--- config.mk ---
export PLATFORM = ihp-sg13g2
export DESIGN_NAME = vga_timing_decoder
export DESIGN_NICKNAME = d
export VERILOG_FILES = /design/src/rtl/vga_timing_decoder.sv
export SDC_FILE = /design/constraint.sdc
export NUM_CORES = 1
export LEC_CHECK = 0
export CORE_UTILIZATION = 60
export DETAILED_ROUTE_END_ITERATION = 12
export DONT_BUFFER_PORTS = 1
export PLACE_DENSITY = 0.89
export SLEW_MARGIN = 10
export SYNTH_ARGS = -nofsm -noshare
export SYNTH_HDL_FRONTEND = slang
export SYNTH_SLANG_ARGS = --single-unit
--- constraint.sdc ---
create_clock -name clk -period 3.65 [get_ports clk]
set_clock_uncertainty 0.05 [all_clocks]
set_input_delay 0.5475 -clock clk [delete_from_list [all_inputs] [get_ports clk]]
set_output_delay 0.5475 -clock clk [all_outputs]
set_load 0.005 [all_outputs]
--- src/rtl/vga_timing_decoder.sv ---
// Receive-side VGA timing decoder: recovers pixel coordinates from incoming
// hsync/vsync/de, measures line and frame totals, and reports timing lock.
module vga_timing_decoder #(
    parameter int HW          = 11,
    parameter int VW          = 10,
    parameter int HS_POL      = 1,
    parameter int VS_POL      = 1,
    parameter int LOCK_FRAMES = 2
) (
    input  logic          clk,
    input  logic          reset,
    input  logic          hsync,
    input  logic          vsync,
    input  logic          de,
    output logic          pixel_valid,
    output logic [HW-1:0] x,
    output logic [VW-1:0] y,
    output logic          line_start,
    output logic          frame_start,
    output logic [HW-1:0] h_total,
    output logic [VW-1:0] v_total,
    output logic          locked
);
    // state    | meaning
    // UNLOCKED | counting consecutive frames with identical h/v totals
    // LOCKED   | timing stable; any mismatch or sync timeout drops lock
    typedef enum logic {UNLOCKED, LOCKED} lock_state_t;

    localparam logic          HS_ACT   = (HS_POL != 0);
    localparam logic          VS_ACT   = (VS_POL != 0);
    localparam logic [HW-1:0] HMAX     = {HW{1'b1}};
    localparam logic [HW-1:0] HMAX_M1  = HMAX - HW'(1);
    localparam logic [VW-1:0] VMAX     = {VW{1'b1}};
    localparam logic [VW-1:0] VMAX_M1  = VMAX - VW'(1);
    localparam logic [3:0]    LOCK_TGT = 4'(LOCK_FRAMES);

    logic          s1_hsync, s2_hsync, s1_vsync, s2_vsync, s1_de, s2_de;
    logic [1:0]    prime;
    logic [HW-1:0] hcnt, prev_h, h_meas, h_new;
    logic [VW-1:0] vcnt, prev_v;
    logic          prev_valid;
    logic          h_edge, v_edge, de_rise, de_fall, h_to, v_to, same_timing;
    lock_state_t   state, state_nxt;
    logic [3:0]    match_cnt, match_nxt;

    // Edges are ignored until s2 holds a real pin sample, so a sync held
    // active through reset does not produce a pulse on release.
    assign h_edge  = prime[1] && (s1_hsync == HS_ACT) && (s2_hsync != HS_ACT);
    assign v_edge  = prime[1] && (s1_vsync == VS_ACT) && (s2_vsync != VS_ACT);
    assign de_rise = s1_de && !s2_de;
    assign de_fall = !s1_de && s2_de;

    assign h_meas      = (hcnt == HMAX) ? HMAX : hcnt + HW'(1);
    assign h_new       = h_edge ? h_meas : h_total;
    assign h_to        = (hcnt == HMAX_M1) && !h_edge;
    assign v_to        = h_edge && !v_edge && (vcnt == VMAX_M1);
    assign same_timing = prev_valid && (h_new == prev_h) && (vcnt == prev_v);

    always_ff @(posedge clk) begin
        if (reset) begin
            s1_hsync    <= ~HS_ACT;
            s2_hsync    <= ~HS_ACT;
            s1_vsync    <= ~VS_ACT;
            s2_vsync    <= ~VS_ACT;
            s1_de       <= 1'b0;
            s2_de       <= 1'b0;
            prime       <= 2'b00;
            line_start  <= 1'b0;
            frame_start <= 1'b0;
            hcnt        <= '0;
            vcnt        <= '0;
            h_total     <= '0;
            v_total     <= '0;
            pixel_valid <= 1'b0;
            x           <= '0;
            y           <= '0;
            prev_h      <= '0;
            prev_v      <= '0;
            prev_valid  <= 1'b0;
        end else begin
            s1_hsync    <= hsync;
            s2_hsync    <= s1_hsync;
            s1_vsync    <= vsync;
            s2_vsync    <= s1_vsync;
            s1_de       <= de;
            s2_de       <= s1_de;
            prime       <= {prime[0], 1'b1};
            line_start  <= h_edge;
            frame_start <= v_edge;

            if (h_edge)
                hcnt <= '0;
            else if (hcnt != HMAX)
                hcnt <= hcnt + HW'(1);

            if (h_to)
                h_total <= HMAX;
            else if (h_edge)
                h_total <= h_meas;

            // A line starting together with vsync is already line 0 of the frame.
            if (v_edge)
                vcnt <= h_edge ? VW'(1) : '0;
            else if (h_edge && vcnt != VMAX)
                vcnt <= vcnt + VW'(1);

            if (v_edge) begin
                v_total    <= vcnt;
                prev_h     <= h_new;
                prev_v     <= vcnt;
                prev_valid <= 1'b1;
            end

            pixel_valid <= s1_de;
            if (de_rise)
                x <= '0;
            else if (s1_de)
                x <= x + HW'(1);

            if (v_edge)
                y <= '0;
            else if (de_fall)
                y <= y + VW'(1);
        end
    end

    always_ff @(posedge clk) begin
        if (reset) begin
            state     <= UNLOCKED;
            match_cnt <= '0;
        end else begin
            state     <= state_nxt;
            match_cnt <= match_nxt;
        end
    end

    always_comb begin
        state_nxt = state;
        match_nxt = match_cnt;
        if (h_to || v_to) begin
            state_nxt = UNLOCKED;
            match_nxt = '0;
        end else if (v_edge) begin
            case (state)
                UNLOCKED: begin
                    if (same_timing) begin
                        match_nxt = match_cnt + 4'd1;
                        if (match_cnt + 4'd1 >= LOCK_TGT)
                            state_nxt = LOCKED;
                    end else begin
                        match_nxt = '0;
                    end
                end
                LOCKED: begin
                    if (!same_timing) begin
                        state_nxt = UNLOCKED;
                        match_nxt = '0;
                    end
                end
                default: begin
                    state_nxt = UNLOCKED;
                    match_nxt = '0;
                end
            endcase
        end
    end

    assign locked = (state == LOCKED);

endmodule

======== Yosys cells after proc, flatten, opt, wreduce, memory -nomap -nowiden ========
Index checks and enable logic that the tools add are counted.
Widths: inputs -> output; s select.
operators by class
  $add $sub $neg .......................... 5
  magnitude comparators ................... 1
  equal/unequal tests ..................... 8
  mux-type cells .......................... 14
  bitwise gates (word level) .............. 3
  reductions and logical operators ........ 23
operators with widths
  cell                   number
  $mux 11                3
  $add 11x1->11 const B  2
  $eq 11x11->1 const B   2
  $add 10x1->10 const B  2
  $mux 10                2
  $logic_and 1x1->1      12
  $eq 11x11->1           1
  $ne 11x11->1 const B   1
  $eq 10x10->1           1
  $eq 10x10->1 const B   1
  $ne 10x10->1 const B   1
  $mux 4                 2
  $pmux 4 s2             1
  $reduce_or 2->1        4
  $mux 1                 5
  $add 4x1->4 const B    1
  $ge 4x2->1 const B     1
  $logic_not 1->1        4
  $not 1->1              3
  $ne 2x2->1 const B     1
  $pmux 1 s2             1
  $reduce_and 2->1       1
  $reduce_bool 2->1      1
  $logic_or 1x1->1       1
word-level totals
  register bits ........................... 90
  output and inout port bits .............. 46

======== Depth between registers and ports, before layout ========
Gate-level depths: netlist (run 1).
  depth in word-level cells ............... 8
  mapped depth ............................ 12
  mapped depth without buffers ............ 8

======== Worst setup path before layout (run 1) ========
OpenSTA, ideal clock, no wires.
  path type ............................... register to register
  start ................................... register hcnt[9]
  end ..................................... register match_cnt[0]
  setup time .............................. 129 ps
  data arrival time ....................... 1425 ps
  setup slack ............................. 2046 ps
  cell stages (with the launch flop) ...... 13
  path through ............................ dfrbpq_1 > buf_16 > nand3_1 > buf_4 > or4_1 > buf_1 > a21oi_1 > xor2_1 > nor4_2 > and4_1 > buf_8 > o21ai_1 > a21oi_1
between the ends
  longest elaborated chain between the ends .. 8
  elaborated cells on any way between the ends .. 15
  classes of those cells .................. 1 x add/sub; 4 x eq/ne; 4 x mux; 6 x reduce/logical
RTL lines
  element                                                line  RTL
  start, declared                                        39    logic [HW-1:0] hcnt, prev_h, h_meas, h_new;
  start signal, assigned                                 94    hcnt <= hcnt + HW'(1);
  $add 11x1->11 / $eq 11x11->1 (equally long branches)   53    assign h_meas = (hcnt == HMAX) ? HMAX : hcnt + HW'(1);
  $mux 11                                                53
  $mux 11                                                -
  $eq 11x11->1                                           57    assign same_timing = prev_valid && (h_new == prev_h) && (vcnt == prev_v);
  $logic_and 1x1->1 (2 in series)                        57
  $mux 4 / $ne 2x2->1 (equally long branches)            -
  $pmux 4 s2 / $reduce_and 2->1 (equally long branches)  -
  end signal, assigned                                   133   match_cnt <= match_nxt;
  end, declared                                          44    logic [3:0] match_cnt, match_nxt;
Several ways; a longest one is shown, not always the timed one.
A chain may end at the register's enable or synchronous reset.

======== Final worst setup path (run 1) ========
  start ................................... register hcnt[1]
  end ..................................... register match_cnt[2]
Same word-level chain as after synthesis.

==> impl_metrics.yaml, run 1 <==
route:
  route.detailed.drc: 0
  metal4_wirelength_um: 622
  metal2_length_um: 7695
  vias_per_cell: 5.891
  wl_metal3_um: 5792
  ant_nets: 0
  avgRoutedWirePerCell_um: 22.54
  drtPass1Iterations: 4
  drt_iter0_drc: 230
  drt-total-wl_um: 14110
  vias: 3688
setup_path:
  critPathArrivalTime_ns: 2.13
  cp-start-kind: "flop"
  path_class: "flop to flop"
  end_kind: "flop"
  slowest_stage: "nand4_1"
  path_cells: "nand4_1 > nor3_1 > mux2_1 > mux2_1 > o21ai_1 > and4_1 > o21ai_1 > a21oi_1"
  crit_required_ns: 3.81
  critPathMaxFanout: 7
  slowest_delay_ns: 0.39
clocking:
  postCtsSetupBuffers: 0
  cts-hold-fix-buffers: 0
  cts_resized: 0
  cts.sink_count: 90
  cts_buffer_depth: 2
  root_buffer: "buf_4"
  cts_max_level: 4
  clock_latency_ns: 0.35
  clk_pin_slew_ns: 0.04
  cts_made_buffers: 17
  cts_tree: "built"
synthesis:
  syn_area_um2: 8978
  ys_types: 38
  syn_area_per_cell_um2: 16.81
  synth_seq_area_share: 0.4911
  ys_seq_elements: 90
  syn_inst: 534
  ys.flop_type: "dfrbpq_1"
  yosys_warnings: 1
layout:
  seq_area_um2: 4409
  nets: 627
  multi_input_area_um2: 3750
  syn_to_final_growth_pct: 5.780
  drive_gt1_frac: 0.04633
  diodes: 0
  layout_common_cells: "dfrbpq_1 (90), tiehi (90), nor2_1 (74), a21oi_1 (54), nand2_1 (50)"
  nFillCells: 705
floorplan:
  coreArea_um2: 14290
  tap_cells: 0
  die_x_um: 157.3
  pin_count: 51
  die_h_um: 157.3
  rows: 31
  die-area_um2: 24750
  start_util: 0.6284
power:
  clkPwrFrac: 0.294
  p_total_w: 0.001980
  p_leak_nw: 339.3
  p_comb_frac: 0.023
  p_sw_w: 0.0002858
  power_frac_seq: 0.683
  swShare: 0.1443
  intPower_w: 0.001694
  p_per_area_nw_per_um2: 208.5
  vdd_drop_max_v: 0.002861
placement:
  port_buffers: 0
  hpwlAfterDp_um: 10670
  place_congestion: 0.4917
outcome:
  violations: "fanout limit"
  outcome: "complete, but fails checks"
timing:
  rsz0062_at_grt: "false"
  min_period_ns: 1.975
  setup_viol: 0
  finalMaxSlewViolations: 0
  drv_fanout: 1
  tightest_slew_ns: 0.4053
  holdWs_ns: 0.2018
  hold_viol: 0
  maxSlewHeadroom: 0.8384
  timing.final.crit_share: 0.5412
  finalSetupTns_ns: 0
  maxClockFrequency_mhz: 506.2
global_routing:
  grt_use_total: 0.08125
  antenna_found_initial: 0
  grt-ovfl-total: 0
  grt_first_pass_wirelength_um: 23280
  grt_max_degree: 43
  first_global_vias: 3707
hold_path:
  hp-class: "input pin to flop"
job:
  max_cap_viol_count: 0
## kinds of logic after synthesis
family,Yosys count,synth area share
buffers and inverters,60,0.09034
AND/OR/NAND/NOR,242,0.2373
multiplexers,6,0.01213
AO/OA/AOI/OAI,88,0.09235
flip-flops,90,0.4911
other,1,0.0008084
XOR/XNOR,47,0.07599
## sequential cells by signal, indices dropped and copies added, names as in the netlist, 2 cells and up
| signal | cells |
|---|---|
| vcnt | 10 |
| prev_h | 11 |
| y | 10 |
| prime | 2 |
| match_cnt | 4 |
| hcnt | 11 |
| x | 11 |
| prev_v | 10 |
| h_total | 11 |
## synthesized netlist by cell type, types with 4 or more instances
cell type,instances,share of area
inv_1,17,0.010
buf_16,7,0.035
nand3_1,17,0.017
and3_1,4,0.0057
dfrbpq_1,90,0.49
o21ai_1,25,0.025
mux2_1,6,0.012
a21oi_1,54,0.055
and2_1,15,0.015
buf_1,23,0.019
nand2_1,50,0.040
nand4_1,12,0.015
nor3_1,11,0.011
nor2_1,74,0.060
xor2_1,33,0.053
nor2_2,4,0.0049
nor4_1,6,0.0073
nand2b_1,7,0.0071
buf_8,7,0.018
a21o_1,4,0.0057
or2_1,7,0.0071
nor2b_1,16,0.016
xnor2_1,14,0.023
and4_1,7,0.011
## metrics by stage
step	instances	setup slack (ns)	util	cell area, um^2
2_1_floorplan	623	2.046	-	9624
3_3_place_gp	603	1.827	0.6350	9072
3_5_place_dp	603	1.715	0.6350	9072
4_1_cts	626	1.698	0.6647	9497
5_1_grt	626	1.540	0.6647	9497
6_report	626	1.675	0.6647	9497
## per-layer routing
layer   share of wire  global-route usage
Metal3           0.41              0.1204
Metal5              0                   0
Metal2           0.55              0.2140
Metal4          0.044            0.001102
## cell type report
class                      count  share of cell area
clock inverter                 6            0.003439
multi-input combinational    383              0.3949
tie                           90             0.06878
timing repair buffer          22             0.01681
clock buffer                  17             0.04127
sequential                    90              0.4643
inverter                      18             0.01051
## power by group through the flow
stage,clock (W),sequential (W),combinational (W)
6_report,0.000582,0.00135,0.0000461
3_5_place_dp,0,0.00137,0.0000438
4_1_cts,0.000593,0.00135,0.0000440
5_1_grt,0.000632,0.00135,0.0000527
3_3_place_gp,0,0.00137,0.0000428
2_1_floorplan,0,0.00136,0.0000479
## final timing paths
check / from / slack (ns) / to / depth (start not counted)
setup / recovery: hcnt[1]$_SDFFE_PP0P_ / 1.67 / match_cnt[2]$_SDFFE_PP0P_ / 8
hold / removal: reset / 0.20 / prev_v[9]$_SDFFE_PP0P_ / 1
setup reg to reg: hcnt[1]$_SDFFE_PP0P_ / 1.67 / match_cnt[2]$_SDFFE_PP0P_ / 8
hold reg to reg: prime[0]$_DFF_P_ / 0.21 / prime[1]$_SDFF_PP0_ / 1
## critical path: cells and delay by family, from the launching register on
kind             cells  cell delay (ns)
AND/OR/NAND/NOR      3             0.92
multiplexers         2             0.36
flip-flops           1             0.25
AO/OA/AOI/OAI        3             0.25
No activity file was read; power rests on OpenSTA's default activity.
==> inputs of run 2 (changes only) <==
--- a/config.mk
+++ b/config.mk
@@ -5,7 +5,7 @@
 export SDC_FILE = /design/constraint.sdc
 export NUM_CORES = 1
 export LEC_CHECK = 0
-export CORE_UTILIZATION = 60
+export CORE_UTILIZATION = 57
 export DETAILED_ROUTE_END_ITERATION = 12
 export DONT_BUFFER_PORTS = 1
 export PLACE_DENSITY = 0.89
==> constraint.sdc (replaced) <==
create_clock -name clk -period 1.59 [get_ports clk]
set_clock_uncertainty 0.05 [all_clocks]
set_input_delay 0.2385 -clock clk [delete_from_list [all_inputs] [get_ports clk]]
set_output_delay 0.2385 -clock clk [all_outputs]
set_load 0.005 [all_outputs]
==> impl_metrics.yaml, run 2 (same netlist as run 1, synthesis figures left out) <==
layout:
  drive_gt1_frac: 0.08870
  mostFrequentLayoutCell: "tiehi"
  nets: 700
  multi_input_area_um2: 3821
  syn_to_final_growth_pct: 15.93
  nFillCells: 689
  layout_common_cells: "tiehi (90), dfrbpq_1 (85), nor2_1 (72), buf_1 (53), a21oi_1 (52)"
  diodes: 0
  seq_area_um2: 4418
  utilization: 0.6894
clocking:
  clock_latency_ns: 0.33
  root_buffer: "buf_4"
  cts.sink_count: 90
  clk_pin_slew_ns: 0.03
  cts_max_level: 4
  cts_buffer_depth: 2
  cts_tree: "built"
  cts_made_buffers: 17
job:
  max_cap_viol_count: 0
setup_path:
  cp_top_family: "simple AND/OR/NAND/NOR gates"
  critPathMaxFanout: 5
  end_kind: "flop"
  cp-start-kind: "flop"
  crit_buf_inv: 0
  critPathArrivalTime_ns: 1.75
  path_class: "flop to flop"
  crit_required_ns: 1.74
  slowest_delay_ns: 0.24
  slowest_stage: "dfrbpq_1"
  path_cells: "and4_1 > nand4_1 > and3_1 > o21ai_1 > and4_1 > and4_2 > o21ai_1 > a21oi_1"
placement:
  port_buffers: 0
  hpwlAfterDp_um: 11750
  place_congestion: 0.5043
route:
  drt_iter0_drc: 301
  drtPass1Iterations: 5
  avgRoutedWirePerCell_um: 23.77
  ant_nets: 0
  vias: 4109
  drt-total-wl_um: 16620
  vias_per_cell: 5.878
  route.detailed.drc: 0
timing:
  maxClockFrequency_mhz: 622.4
  setup_viol: 3
  drv_fanout: 1
  min_period_ns: 1.607
  hold_viol: 0
  rsz0062_at_grt: "true"
  setup_ws_ns: -0.01674
  maxSlewHeadroom: 0.9152
  finalMaxSlewViolations: 0
  timing.final.crit_share: 1.011
  tightest_slew_ns: 0.2125
global_routing:
  grt_first_pass_wirelength_um: 26520
  grt_max_degree: 28
  grt-ovfl-total: 0
  first_global_vias: 4083
  grt_use_total: 0.08788
  antenna_found_initial: 0
floorplan:
  coreArea_um2: 15100
  rows: 32
  tap_cells: 0
  pin_count: 51
  die_h_um: 160.5
  start_util: 0.5947
  die_x_um: 160.5
  die-area_um2: 25760
power:
  vdd_drop_max_v: 0.006417
  p_per_area_nw_per_um2: 438.7
  p_leak_nw: 355.4
  p_total_w: 0.004566
outcome:
  violations: "fanout limit, setup timing"
  outcome: "complete, but fails checks"
hold_path:
  hp-class: "input pin to flop"
## run 2: changes by cell type in the layout (fill, tap and decap cells not counted), moves of 3 or more
cell,before,now
dfrbpq_1,90,85
dlygate4sd3_1,0,27
nor4_2,2,5
buf_1,22,53
buf_2,0,13
dfrbpq_2,0,5
nor4_1,6,3
## run 2: metal layers
layer	global-route usage	up-vias	wire length, um
Metal5	0	-	9
Metal4	0.002636	2	1128
Metal3	0.1196	203	6352
Metal2	0.2448	1821	9128
Metal1	-	2083	-
## run 2: report_power, final
part / internal (W) / switching (W)
Combinational: 0.0000500 / 0.0000903
Clock: 0.000769 / 0.000552
Sequential: 0.00309 / 0.0000136
Total: 0.00391 / 0.000656
## run 2: worst reg2reg max path: stages, from the launching register on
cell,delay (ns)
dfrbpq_1,0.24
and4_1,0.17
nand4_1,0.21
and3_1,0.14
o21ai_1,0.11
and4_1,0.19
and4_2,0.23
o21ai_1,0.06
a21oi_1,0.08
## run 2: repair_timing
action,in CTS,in global routing
endpoints found under the setup margin,5,22
pin swaps,5,22
setup buffers,5,7
hold endpoints to repair,42,0
resized for setup,6,23
gates cloned,0,0
hold buffers,27,0
## run 2: per-stage QoR
stage | cell area (um^2) | hold WS [ns] | instances | setup TNS (ns) | worst slack, ns
2_1_floorplan | 9636 | 0.1964 | 623 | 0 | 0.01836
3_3_place_gp | 9324 | 0.1981 | 635 | 0 | 0.03365
3_5_place_dp | 9324 | 0.2040 | 635 | -0.1552 | -0.04011
4_1_cts | 10260 | 0.04539 | 690 | 0 | 0.00001421
5_1_grt | 10410 | 0.04221 | 699 | -0.4055 | -0.07589
6_report | 10410 | 0.02935 | 699 | -0.03444 | -0.01674
## run 2: path summary, 6_finish.rpt
kind | from | endpoint | slack (ns) | depth (start not counted)
min | reset | prev_h[9]$_SDFFE_PP0P_ | 0.03 | 2
min reg2reg | prev_h[1]$_SDFFE_PP0P_ | prev_h[1]$_SDFFE_PP0P_ | 0.27 | 2
max reg2reg | hcnt[5]$_SDFFE_PP0P_ | match_cnt[0]$_SDFFE_PP0P_ | -0.02 | 8
max | hcnt[5]$_SDFFE_PP0P_ | match_cnt[0]$_SDFFE_PP0P_ | -0.02 | 8
## run 2: layout make-up
type,count,share of cell area
clock buffers,17,0.03766
flip-flops and latches,90,0.4245
repair buffers,95,0.09519
clock inverters,6,0.003138
multi-input cells,383,0.3672
inverters,18,0.009589
tie cells,90,0.06276
==> inputs of run 3 (changes only) <==
--- a/config.mk
+++ b/config.mk
@@ -5,7 +5,8 @@
 export SDC_FILE = /design/constraint.sdc
 export NUM_CORES = 1
 export LEC_CHECK = 0
-export CORE_UTILIZATION = 57
+export CORE_UTILIZATION = 60
+export CTS_CLUSTER_DIAMETER = 60
 export DETAILED_ROUTE_END_ITERATION = 12
 export DONT_BUFFER_PORTS = 1
 export PLACE_DENSITY = 0.89
==> constraint.sdc (replaced) <==
create_clock -name clk -period 1.8 [get_ports clk]
set_clock_uncertainty 0.05 [all_clocks]
set_input_delay 0.27 -clock clk [delete_from_list [all_inputs] [get_ports clk]]
set_output_delay 0.27 -clock clk [all_outputs]
set_load 0.01 [all_outputs]
==> impl_metrics.yaml, run 3 (same netlist as run 1, synthesis figures left out) <==
power:
  p_per_area_nw_per_um2: 411.4
  p_total_w: 0.004032
  vdd_drop_max_v: 0.006477
  p_leak_nw: 329.5
global_routing:
  first_global_vias: 3668
  grt_max_degree: 42
  grt-ovfl-total: 0
  antenna_found_initial: 0
  grt_use_total: 0.08437
  grt_first_pass_wirelength_um: 23870
setup_path:
  crit_required_ns: 1.95
  critPathArrivalTime_ns: 1.88
  path_class: "flop to flop"
  critPathMaxFanout: 6
  end_kind: "flop"
  cp-start-kind: "flop"
timing:
  maxSlewHeadroom: 0.8885
  tightest_slew_ns: 0.2796
  drv_fanout: 1
  min_period_ns: 1.723
  maxClockFrequency_mhz: 580.3
  hold_viol: 0
  timing.final.crit_share: 0.9574
  finalMaxSlewViolations: 0
  setup_viol: 0
  holdWs_ns: 0.2153
layout:
  layout_common_cells: "tiehi (90), dfrbpq_1 (88), nor2_1 (74), a21oi_1 (54), nand2_1 (50)"
  diodes: 0
  syn_to_final_growth_pct: 9.175
  nets: 658
  mostFrequentLayoutCell: "tiehi"
  drive_gt1_frac: 0.06088
clocking:
  cts_made_buffers: 17
  cts_max_level: 4
  root_buffer: "buf_4"
  clock_latency_ns: 0.34
  cts_tree: "built"
  cts.sink_count: 90
  clk_pin_slew_ns: 0.04
  cts_buffer_depth: 2
floorplan:
  die_h_um: 157.3
  die-area_um2: 24750
  tap_cells: 0
  rows: 31
  coreArea_um2: 14290
  die_x_um: 157.3
  start_util: 0.6284
  pin_count: 51
outcome:
  outcome: "complete, but fails checks"
  violations: "fanout limit"
route:
  vias_per_cell: 5.971
  ant_nets: 0
  route.detailed.drc: 0
  drt_iter0_drc: 273
  avgRoutedWirePerCell_um: 23.47
  drt-total-wl_um: 15420
  vias: 3923
  drtPass1Iterations: 5
placement:
  place_congestion: 0.4975
  port_buffers: 0
  hpwlAfterDp_um: 11370
job:
  max_cap_viol_count: 0
hold_path:
  hp-class: "flop to flop"
## run 3: cell count changes in the layout (fill, tap and decap cells not counted), moves of 3 or more
cell | before | now
dfrbpq_2 | 5 | 2
buf_1 | 53 | 42
buf_2 | 13 | 5
dfrbpq_1 | 85 | 88
dlygate4sd3_1 | 27 | 5
## run 3: where the power goes
| group | internal, W | total, W | switching, W |
|---|---|---|---|
| clock network | 0.000680 | 0.00117 | 0.000490 |
| logic | 0.0000359 | 0.000117 | 0.0000813 |
| registers | 0.00273 | 0.00274 | 0.0000160 |
## run 3: through the flow
| step | instance area, um^2 | std cells | utilization | setup WS, ns | setup TNS [ns] |
|---|---|---|---|---|---|
| after floorplan | 9624 | 623 | - | 0.1963 | 0 |
| after global placement | 9143 | 612 | 0.6400 | 0.09261 | 0 |
| after detailed placement | 9143 | 612 | 0.6400 | 0.01742 | 0 |
| after CTS | 9649 | 640 | 0.6754 | 0.002446 | 0 |
| after global routing | 9801 | 657 | 0.6861 | -0.03432 | -0.1092 |
| final | 9801 | 657 | 0.6861 | 0.07668 | 0 |
## run 3: repair_timing
action,in CTS,in global routing
endpoints found under the setup margin,1,6
resized for setup,0,7
hold endpoints to repair,41,0
pin swaps,1,14
setup buffers,0,10
hold buffers,5,0
## run 3: worst paths after layout
path / cells after the start / start / to / slack [ns]
min: 1 / prime[0]$_DFF_P_ / prime[1]$_SDFF_PP0_ / 0.22
max: 8 / hcnt[8]$_SDFFE_PP0P_ / match_cnt[2]$_SDFFE_PP0P_ / 0.08
max reg2reg: 8 / hcnt[8]$_SDFFE_PP0P_ / match_cnt[2]$_SDFFE_PP0P_ / 0.08
min reg2reg: 1 / prime[0]$_DFF_P_ / prime[1]$_SDFF_PP0_ / 0.22
## run 3: area by class of cell
cell class	instances	area [um^2]
clock buffers	17	391.9
clock inverters	6	32.66
fillers	675	4485
inverters	18	99.79
multi-input cells	383	3765
flip-flops and latches	90	4413
tie cells	90	653.2
repair buffers	53	446.3
## run 3: layer usage
layer / vias to the layer above / GRT usage / routed length [um]
Metal1: 1997 / - / -
Metal5: - / 0 / 0
Metal3: 179 / 0.1239 / 6278
Metal2: 1747 / 0.2243 / 8247
Metal4: 0 / 0.0005511 / 893
## run 3: critical path, stage by stage, from the launching register on
cell      delay, ns
dfrbpq_2       0.21
nand3_1        0.26
or4_1          0.29
a21oi_1        0.12
xor2_1         0.11
nor4_2         0.15
and4_2         0.25
o21ai_1        0.07
a21oi_1        0.08
